==> src/rtl/wolfram_ca_engine.sv <==
`default_nettype none
// ============================================================================
// Module   : wolfram_ca_engine
// Purpose  : runtime-programmable Wolfram-rule 1-D cellular automaton engine,
//            one generation per clock. Optional macro: WOLFRAM_CA_FIXPOINT_STOP_EN
// Revision : 1.0
// ============================================================================
module wolfram_ca_engine #(
  parameter int         WIDTH        = 16,
  parameter int         GEN_W        = 8,
  parameter logic [7:0] RULE_DEFAULT = 8'h73,
  parameter int         BOUNDARY     = 1
) (
  input  logic             clk,
  input  logic             reset,
  input  logic             load_valid,
  output logic             load_ready,
  input  logic [WIDTH-1:0] load_state,
  input  logic             rule_we,
  input  logic [7:0]       rule_in,
  input  logic             start,
  input  logic [GEN_W-1:0] gens,
  output logic             busy,
  output logic             done,
  output logic             fixpoint,
  output logic [WIDTH-1:0] state_out,
  output logic [GEN_W-1:0] gen_count
);

  typedef enum logic [1:0] {
    S_IDLE = 2'd0,
    S_RUN  = 2'd1,
    S_DONE = 2'd2
  } state_t;

  localparam logic [GEN_W-1:0] c_gen_one  = {{(GEN_W-1){1'b0}}, 1'b1};
  localparam logic [GEN_W-1:0] c_gen_zero = '0;

  state_t           r_state;
  logic [WIDTH-1:0] r_cells;
  logic [7:0]       r_rule;
  logic [GEN_W-1:0] r_gens;
  logic [GEN_W-1:0] r_gen_count;
  logic             r_busy;
  logic             r_done;
  logic             r_fixpoint;

  logic [WIDTH+1:0] w_ext;
  logic [WIDTH-1:0] w_next;
  logic [GEN_W-1:0] w_gen_inc;
  logic             w_last;
  logic             w_stop;
  logic             w_fix_hit;

  // Pad the cell row with one virtual neighbour on each side.
  assign w_ext = {(BOUNDARY != 0) ? r_cells[0] : 1'b0,
                  r_cells,
                  (BOUNDARY != 0) ? r_cells[WIDTH-1] : 1'b0};

  for (genvar gi = 0; gi < WIDTH; gi++) begin : g_cell
    logic [2:0] w_nbr;
    assign w_nbr      = w_ext[gi+2:gi];
    assign w_next[gi] = r_rule[3'd7 - w_nbr];
  end

  assign w_gen_inc = r_gen_count + c_gen_one;
  assign w_last    = (w_gen_inc == r_gens);

`ifdef WOLFRAM_CA_FIXPOINT_STOP_EN
  logic w_stable;
  assign w_stable  = (w_next == r_cells);
  assign w_stop    = w_last | w_stable;
  assign w_fix_hit = w_stable;
`else
  assign w_stop    = w_last;
  assign w_fix_hit = 1'b0;
`endif

  always_ff @(posedge clk) begin
    if (reset) begin
      r_state     <= S_IDLE;
      r_cells     <= '0;
      r_rule      <= RULE_DEFAULT;
      r_gens      <= '0;
      r_gen_count <= '0;
      r_busy      <= 1'b0;
      r_done      <= 1'b0;
      r_fixpoint  <= 1'b0;
    end else begin
      case (r_state)
        S_IDLE, S_DONE: begin
          if (rule_we) r_rule <= rule_in;
          if (load_valid) begin
            r_cells     <= load_state;
            r_gen_count <= '0;
            r_state     <= S_IDLE;
            r_done      <= 1'b0;
            r_fixpoint  <= 1'b0;
          end
          // A start in the same cycle overrides the load's IDLE transition;
          // the run then begins from the freshly loaded cells.
          if (start) begin
            r_gens      <= gens;
            r_gen_count <= '0;
            r_fixpoint  <= 1'b0;
            if (gens == c_gen_zero) begin
              r_state <= S_DONE;
              r_done  <= 1'b1;
            end else begin
              r_state <= S_RUN;
              r_busy  <= 1'b1;
              r_done  <= 1'b0;
            end
          end
        end
        S_RUN: begin
          r_cells     <= w_next;
          r_gen_count <= w_gen_inc;
          if (w_stop) begin
            r_state    <= S_DONE;
            r_busy     <= 1'b0;
            r_done     <= 1'b1;
            r_fixpoint <= w_fix_hit;
          end
        end
        default: begin
          r_state <= S_IDLE;
          r_busy  <= 1'b0;
          r_done  <= 1'b0;
        end
      endcase
    end
  end

  assign load_ready = ~r_busy;
  assign busy       = r_busy;
  assign done       = r_done;
  assign fixpoint   = r_fixpoint;
  assign state_out  = r_cells;
  assign gen_count  = r_gen_count;

endmodule
`default_nettype wire

==> config.mk <==
export PLATFORM = ihp-sg13g2
export DESIGN_NAME = wolfram_ca_engine
export DESIGN_NICKNAME = d
export VERILOG_FILES = /design/src/rtl/wolfram_ca_engine.sv
export SDC_FILE = /design/constraint.sdc
export NUM_CORES = 1
export LEC_CHECK = 0
export ABC_AREA = 1
export CORE_UTILIZATION = 45
export DETAILED_ROUTE_END_ITERATION = 7
export DONT_BUFFER_PORTS = 1
export PLACE_DENSITY = 0.65
export SYNTH_ARGS = -nofsm -noshare
export SYNTH_HDL_FRONTEND = slang
export SYNTH_SLANG_ARGS = --single-unit
==> constraint.sdc <==
create_clock -name clk -period 1.9 [get_ports clk]
set_clock_uncertainty 0.05 [all_clocks]
set_input_delay 0.095 -clock clk [delete_from_list [all_inputs] [get_ports clk]]
set_output_delay 0.095 -clock clk [all_outputs]
set_load 0.03 [all_outputs]
==> flow_summary_export.csv, run 1 <==
group,metric,value,unit
status,status,"completed",
sta,period_share,0.826,
grt,busiest_layer,"Metal2",
cells_and_area,nFillCells,788,
placed_design,place_inst,538,
detailed_routing,drtIter0Drc,285,
grt,grt_max_degree,31,
detailed_routing,via_per_inst,5.88,
floorplan,die_y,150,µm
synth,syn_avg_cell_area,11.8,µm²
grt,overflow,0,
worst_setup_path,critPathRequiredTime,1.96,ns
pwr,p_leak,408,nW
placed_design,place_congestion,0.497,
sta,finalSetupTns,0,ns
sta,fin_crit,1.57,ns
cts,htreeDepth,3,
sta,setup_violations,0,
detailed_routing,vias,3455,
floorplan,core,13000,µm²
grt,grt_pass1_vias,3490,
detailed_routing,wl_metal4,621,µm
pwr,power_density,346,nW/µm²
placed_design,io_buffers,0,
sta,max_freq,637,MHz
synth,ys_types,24,
worst_setup_path,start_kind,"flop",
run,maxCapViolations,0,
detailed_routing,drc,0,
synth,ys_ff_latch,43,
cells_and_area,n_antenna_cell,0,
grt,grt_use_metal2,0.206,
placed_design,dp_hpwl,10.0,mm
grt,grtUsageTotal,0.0828,
synth,yosysSeqAreaShare,0.353,
sta,drv_slew,0,
detailed_routing,wire_per_inst,22.9,µm
cts,cts.sinks,43,
sta,hold_violations,0,
synth,synth.area.top_cells,"dfrbpq_1 (35%), nand2_1 (15%), nand3_1 (14%)",
synth,yosys_warnings,1,
floorplan,taps,0,
cells_and_area,final_nets,622,
grt,grt_use_metal4,0,
grt,use_metal3,0.133,
pwr,vdd_ir_drop_max,0.00391,V
grt,grt_pass1_wl,21.6,mm
synth,netlist.area_leader.share,0.353,
worst_setup_path,cp.arrival,1.63,ns
sta,drv_fanout,0,
cells_and_area,layout.cells.most_common_list,"nand2_1 (122), nand3_1 (89), inv_1 (63)",
floorplan,fp.dieW,150,µm
sta,rsz0062_at_grt,"false",
cells_and_area,drive_gt1_frac,0.0306,
synth,synth_area,5960,µm²
synth,syn_inst,507,
cts,clock_latency,0.24,ns
cts,clkSlewWorstSetupHoldPaths,0.05,ns
worst_setup_path,crit_fanout,5,
grt,antenna_found_initial,0,
cts,cts_buffers,9,
sta,worst_slew_pin_slew,0.291,ns
detailed_routing,routed_wl,13.4,mm
floorplan,dieArea,22500,µm²
synth,synth_top_cell_by_area,"dfrbpq_1",
floorplan,start_util,0.458,
min_path,hp-class,"in -> reg",
worst_setup_path,end_kind,"flop",
cells_and_area,instances_no_fill,588,
detailed_routing,wl_metal2,6.69,mm
floorplan,core.rowCount,30,
detailed_routing,first_pass_iters,4,
cts,postCtsSetupBuffers,0,
detailed_routing,ant_nets,0,
cts,clk_path_buf_depth,2,
cts,cts_tree,"built",
floorplan,ios,65,
cells_and_area,final_common_cell,"nand2_1",
cells_and_area,areaGrowthSynthToFinish,15.2,%
sta,maxSlewHeadroom,0.884,
detailed_routing,route.metal3.wl,6.08,mm
cts,cts_root_buffer,"buf_4",
worst_setup_path,path_class,"reg -> reg",
[cells by family (layout without fill, tap and decap cells)]
logic type	after synthesis	count (layout)	share of synthesized area
AOI/OAI and AO/OA	106	106	0.179
xor gates and xnor gates	4	4	0.00974
buffers and inverters	99	138	0.108
DFF	43	43	0.353
other	2	44	0.00243
and+or+nand+nor	253	253	0.347
[flip-flops by register name, indices dropped and copies added, names as in the netlist]
name / count
busy: 1
gen_count: 8
r_gens: 8
done: 1
state_out: 16
r_rule: 8
r_state: 1
[per-layer routing]
layer	vias to the layer above	share of wire
Metal5	-	0.0031
Metal4	2	0.046
Metal3	87	0.45
Metal2	1532	0.50
Metal1	1834	-
[where the power goes]
| part | total [W] | internal, W | switching (W) |
|---|---|---|---|
| logic | 0.000544 | 0.000207 | 0.000337 |
| registers | 0.00143 | 0.00132 | 0.000119 |
| clock network | 0.000398 | 0.000182 | 0.000216 |
| total | 0.00238 | 0.00170 | 0.000671 |
[synthesized netlist by cell type (all sizes together)]
cell type    n
buf         41
inv         58
dfrbpq      43
a22oi        3
tiehi        1
nand4        2
tielo        1
xor2         2
nor3         2
xnor2        2
and2        10
a21o         1
o21ai       42
nand2b       5
a221oi      17
nand2      127
nand3       89
a21oi       43
nor4         2
nor2        16
[final timing paths]
path	slack, ns	endpoint	startpoint	cells past startpoint
setup / recovery	0.33	busy	gen_count[2]	12
hold / removal	0.02	state_out[12]	load_state[12]	3
hold reg to reg	0.26	r_rule[5]	r_rule[5]	2
setup reg to reg	0.33	busy	gen_count[2]	12
[timing repair]
item	in CTS	in global routing
hold buffers	32	0
resized for setup	0	0
endpoints found under the hold margin	42	0
[through the flow]
| step | area (µm²) | hold slack [ns] | utilization | setup WS [ns] | power, W |
|---|---|---|---|---|---|
| after CTS | 6840 | 0.00340 | 0.526 | 0.289 | 0.00239 |
| final | 6870 | 0.0226 | 0.528 | 0.331 | 0.00238 |
| after detailed placement | 6160 | 0.111 | 0.473 | 0.334 | 0.00194 |
| after floorplan | 6270 | 0.144 | - | 0.459 | 0.00183 |
| after global placement | 6160 | 0.109 | 0.473 | 0.400 | 0.00193 |
| after global routing | 6870 | 0.00114 | 0.528 | 0.164 | 0.00251 |
[layout make-up]
cell class              count  area, µm²  area share
multi-input cells         363       3200       0.465
clock inverters             5       27.2     0.00396
clock buffers               9        131      0.0190
repair buffers             66        771       0.112
tie cells                  44        319      0.0465
inverters                  58        316      0.0460
flip-flops and latches     43       2110       0.307
[worst max-delay path: stages, from the launching register on]
cell	delay [ns]
dfrbpq_1	0.30
nand3_1	0.23
nor2_2	0.13
nand3_1	0.16
nand2_1	0.08
nand2_1	0.07
xnor2_1	0.11
nor2_2	0.07
nand2_2	0.06
nand2_2	0.04
nand2_2	0.05
nand2_2	0.03
a21oi_2	0.05
(Power assumes the default switching activity.)
==> run 2: changes to the inputs <==
clock period = 1.6 ns   (was 1.9 ns; I/O delays follow)
==> run 2 against run 1 <==
  * Sequential power is 20% higher
  * Non-clock buffer count is 9 higher
  * Critical endpoint unchanged
  * Cell count is 1.5% higher
  * Via count is 3.1% higher
  * Setup slack worse by 0.19 ns
==> flow_summary_export.csv, run 2 (synthesis gave the netlist of run 1 again) <==
group,metric,value,unit
placed_design,io_buffers,0,
detailed_routing,wire_per_inst,22.7,µm
grt,grt_max_degree,31,
cells_and_area,multiInputGateArea,3200,µm²
detailed_routing,routed_wl,13.6,mm
cts,clkSlewWorstSetupHoldPaths,0.05,ns
cts,cts_root_buffer,"buf_4",
sta,drv_fanout,0,
cells_and_area,areaGrowthSynthToFinish,16.9,%
floorplan,core,13000,µm²
pwr,vdd_ir_drop_max,0.00450,V
detailed_routing,drtIter0Drc,255,
pwr,power_density,408,nW/µm²
min_path,hp-class,"in -> reg",
grt,grt_pass1_vias,3312,
floorplan,dieArea,22500,µm²
cells_and_area,ff_latch_area,2110,µm²
sta,max_freq,684,MHz
worst_setup_path,slowest_stage,"dfrbpq_1",
floorplan,core.rowCount,30,
placed_design,place_congestion,0.495,
sta,fin_crit,1.46,ns
detailed_routing,drc,0,
worst_setup_path,startpoint,"gen_count[1]",
grt,grtUsageTotal,0.0814,
sta,rsz0062_at_grt,"false",
worst_setup_path,path_class,"reg -> reg",
placed_design,dp_hpwl,10.1,mm
cts,cts_tree,"built",
sta,finalSetupTns,0,ns
sta,drv_slew,0,
cts,htreeDepth,3,
grt,overflow,0,
sta,setup_violations,0,
cts,clk_path_buf_depth,2,
cts,cts.sinks,43,
worst_setup_path,r2r_start,"gen_count[1]",
worst_setup_path,critPathRequiredTime,1.66,ns
run,maxCapViolations,0,
sta,hold_violations,0,
cells_and_area,final_common_cell,"nand2_1",
cells_and_area,nFillCells,780,
detailed_routing,via_per_inst,5.96,
cells_and_area,largest_reg_flops,16,
worst_setup_path,end_kind,"flop",
worst_setup_path,path_cells,"nand3_1 > nor2_2 > nand3_1 > nand2_1 > nand2_1 > xnor2_1 > nor2_2 > nand2_2 > nand2_2 > nand2_2 > nand2_2 > a21oi_2",
worst_setup_path,crit_fanout,6,
worst_setup_path,crit_top_cell,"nand2_2",
floorplan,ios,65,
worst_setup_path,cp.arrival,1.52,ns
cells_and_area,drive_gt1_frac,0.0335,
cells_and_area,post-route-util,0.536,
cells_and_area,layout.cells.most_common_list,"nand2_1 (122), nand3_1 (89), inv_1 (63)",
sta,worst_slew_pin_slew,0.302,ns
pwr,p_leak,401,nW
sta,period_share,0.914,
worst_setup_path,start_kind,"flop",
floorplan,taps,0,
cells_and_area,final_nets,631,
worst_setup_path,slowest_delay,0.24,ns
floorplan,die_y,150,µm
grt,grt_pass1_wl,21.2,mm
floorplan,start_util,0.458,
sta,maxSlewHeadroom,0.879,
floorplan,fp.dieW,150,µm
cts,clock_latency,0.23,ns
detailed_routing,ant_nets,0,
detailed_routing,first_pass_iters,4,
cts,cts_buffers,9,
cells_and_area,n_antenna_cell,0,
min_path,worstHoldStart,"rule_we",
status,status,"completed",
grt,antenna_found_initial,0,
detailed_routing,vias,3561,
run 2: worst paths after layout:
check,endpoint,slack [ns],cells past startpoint
worst min register to register,r_rule[0],0.26,2
worst max-delay path,busy,0.14,12
worst min-delay path,r_rule[2],0.02,2
worst max register to register,busy,0.14,12
run 2: layer usage:
| metal | vias to the layer above | global-route usage | part of all wire | routed length (µm) |
|---|---|---|---|---|
| Metal1 | 1855 | - | - | - |
| Metal2 | 1589 | 0.197 | 0.50 | 6720 |
| Metal3 | 115 | 0.135 | 0.46 | 6170 |
| Metal4 | 2 | 0 | 0.046 | 623 |
| Metal5 | - | 0 | 0.0031 | 42 |
run 2: layout make-up:
cell class | instances | area share
inverter | 58 | 0.0453
clock inverter | 5 | 0.00391
sequential | 43 | 0.303
multi-input combinational | 363 | 0.459
timing repair buffer | 75 | 0.125
tie | 44 | 0.0458
clock buffer | 9 | 0.0188
run 2: per-stage QoR:
step | setup slack, ns | hold slack (ns) | instance area [µm²] | total power, W | cells
6_report | 0.137 | 0.0241 | 6970 | 0.00284 | 597
5_1_grt | 0.00816 | 0.00767 | 6970 | 0.00301 | 597
4_1_cts | 0.0724 | 0.00191 | 6900 | 0.00286 | 590
3_5_place_dp | 0.124 | 0.0992 | 6200 | 0.00231 | 543
3_3_place_gp | 0.167 | 0.0958 | 6200 | 0.00230 | 543
2_1_floorplan | 0.159 | 0.129 | 6270 | 0.00217 | 549
run 2: worst max-delay path, delay by kind of cell (launching register included):
kind                      cells  cell delay (ns)
DFF                           1             0.24
and+or+nand+nor              10             0.89
xor gates and xnor gates      1             0.11
AOI/OAI and AO/OA             1             0.05
run 2: what timing repair did:
item                                    4_1_cts  5_1_grt
endpoints found under the setup margin        0        2
setup buffers                                 0        1
endpoints found under the hold margin        42        2
gates resized for setup                       0        1
hold buffers                                 33        2
run 2: power by group:
part           internal (W)  switching (W)
Combinational      0.000253       0.000400
Sequential          0.00156       0.000147
Clock              0.000217       0.000260
Total               0.00203       0.000807
==> run 3: changes to the inputs <==
CORE_UTILIZATION = 55   (was 45)
PLACE_DENSITY = 0.76   (was 0.65)
clock period = 1.9 ns   (was 1.6 ns; I/O delays follow)
==> run 3 against run 2 <==
  * Via count increased by 2.2%
  * Die area decreased by 14%
  * Utilization increased by 11 points
  * Critical path type unchanged
==> flow_summary_export.csv, run 3 (synthesis gave the netlist of run 1 again) <==
group,metric,value,unit
cells_and_area,areaGrowthSynthToFinish,14.8,%
sta,hold_violations,0,
worst_setup_path,cp_num_cells,12,
floorplan,fp.dieW,139,µm
pwr,power_density,348,nW/µm²
floorplan,die_y,139,µm
grt,antenna_found_initial,0,
worst_setup_path,crit_end,"busy",
placed_design,dp_hpwl,9.85,mm
detailed_routing,first_pass_iters,5,
cells_and_area,post-route-util,0.647,
detailed_routing,wire_per_inst,23.3,µm
cts,cts_root_buffer,"buf_4",
worst_setup_path,crit_top_cell,"nand2_2",
floorplan,start_util,0.563,
floorplan,dieArea,19400,µm²
sta,worst_slew_pin_slew,0.295,ns
grt,grtUsageTotal,0.0971,
cts,cts_tree,"built",
worst_setup_path,slowest_delay,0.30,ns
grt,overflow,0,
cts,clk_path_buf_depth,2,
worst_setup_path,r2r_end,"busy",
floorplan,taps,0,
worst_setup_path,crit_buf_inv,0,
sta,finalSetupTns,0,ns
worst_setup_path,crit_fanout,5,
worst_setup_path,critPathRequiredTime,1.95,ns
cells_and_area,n_antenna_cell,0,
cts,ctsHoldBuffers,30,
detailed_routing,routed_wl,13.7,mm
sta,drv_fanout,0,
sta,setup_violations,0,
worst_setup_path,slowest_stage,"dfrbpq_1",
floorplan,core.rowCount,27,
grt,grt_max_degree,31,
cells_and_area,drive_gt1_frac,0.0289,
pwr,power,0.00238,W
sta,rsz0062_at_grt,"false",
worst_setup_path,end_kind,"flop",
worst_setup_path,start_kind,"flop",
cts,postCtsSetupBuffers,0,
cells_and_area,largest_reg_flops,16,
worst_setup_path,path_cells,"nand3_1 > nor2_2 > nand3_1 > nor2_1 > nand2_1 > nand2_2 > xor2_1 > nand2_2 > nand2_2 > nand2_2 > nand2_2 > a21oi_2",
detailed_routing,vias,3638,
grt,grt_pass1_vias,3441,
cells_and_area,final_common_cell,"nand2_1",
pwr,vdd_ir_drop_max,0.00473,V
worst_setup_path,rrSetupSlack,0.31,ns
min_path,worstHoldStart,"load_state[0]",
cts,clock_latency,0.23,ns
detailed_routing,via_per_inst,6.19,
sta,max_freq,628,MHz
floorplan,core,10600,µm²
cts,cts_resized,0,
detailed_routing,ant_nets,0,
floorplan,ios,65,
cts,cts_buffers,9,
cells_and_area,final_nets,622,
grt,grt_pass1_wl,21.6,mm
worst_setup_path,path_class,"reg -> reg",
sta,maxSlewHeadroom,0.882,
cts,clkSlewWorstSetupHoldPaths,0.05,ns
cells_and_area,nFillCells,574,
worst_setup_path,r2r_start,"gen_count[2]",
min_path,hp-class,"in -> reg",
pwr,p_leak,261,nW
worst_setup_path,startpoint,"gen_count[2]",
run,maxCapViolations,0,
placed_design,io_buffers,0,
sta,drv_slew,0,
detailed_routing,drc,0,
sta,fin_crit,1.59,ns
worst_setup_path,reg2reg_depth,12,
sta,period_share,0.838,
status,status,"completed",
cells_and_area,layout.cells.most_common_list,"nand2_1 (122), nand3_1 (89), inv_1 (63)",
cts,htreeDepth,3,
cts,cts.sinks,43,
placed_design,place_congestion,0.491,
worst_setup_path,cp.arrival,1.64,ns
worst_setup_path,worst_path_dominant_cell_family,"simple AND/OR/NAND/NOR gates",
detailed_routing,drtIter0Drc,289,
run 3: changes by cell type in the layout (fill, tap and decap cells not counted), sizes merged:
cell / before / now
dlygate4sd3: 35 / 30
buf: 49 / 45
run 3: cell type report:
class                   instances  area (µm²)  share of cell area
multi-input cells             363        3200               0.467
flip-flops and latches         43        2110               0.308
repair buffers                 66         751               0.110
tie cells                      44         319              0.0466
inverters                      58         316              0.0461
clock buffers                   9         131              0.0191
clock inverters                 5        27.2             0.00398
run 3: worst min path at each step:
| stage | depth (start not counted) | slack [ns] | to |
|---|---|---|---|
| floorplan | 2 | 0.14 | r_gens[0] |
| detailed placement | 1 | 0.11 | gen_count[5] |
| global placement | 1 | 0.11 | gen_count[5] |
| finish | 2 | 0.008 | state_out[0] |
| CTS | 2 | 0.003 | state_out[2] |
| global route | 2 | 0.01 | state_out[2] |
run 3: layer usage:
layer	GRT usage	vias up	wire (µm)
Metal4	0.000724	2	743
Metal5	0	-	18
Metal1	-	1836	-
Metal3	0.154	153	6090
Metal2	0.245	1647	6860
run 3: per-stage QoR:
stage / worst slack, ns / area, µm² / hold WS (ns) / cells
floorplan: 0.459 / 6270 / 0.144 / 549
global placement: 0.411 / 6170 / 0.112 / 540
detailed placement: 0.350 / 6170 / 0.112 / 540
CTS: 0.305 / 6820 / 0.00330 / 584
global route: 0.186 / 6850 / 0.0106 / 588
finish: 0.308 / 6850 / 0.00812 / 588
run 3: power breakdown:
group          internal [W]  switching, W  total, W
Combinational      0.000205      0.000340  0.000546
Clock              0.000182      0.000221  0.000403
Sequential          0.00131      0.000119   0.00143
run 3: worst register-to-register path, stage delays in order, from the launching register on:
cell	delay, ns
dfrbpq_1	0.30
nand3_1	0.23
nor2_2	0.13
nand3_1	0.16
nor2_1	0.09
nand2_1	0.07
nand2_2	0.05
xor2_1	0.12
nand2_2	0.08
nand2_2	0.04
nand2_2	0.05
nand2_2	0.04
a21oi_2	0.05
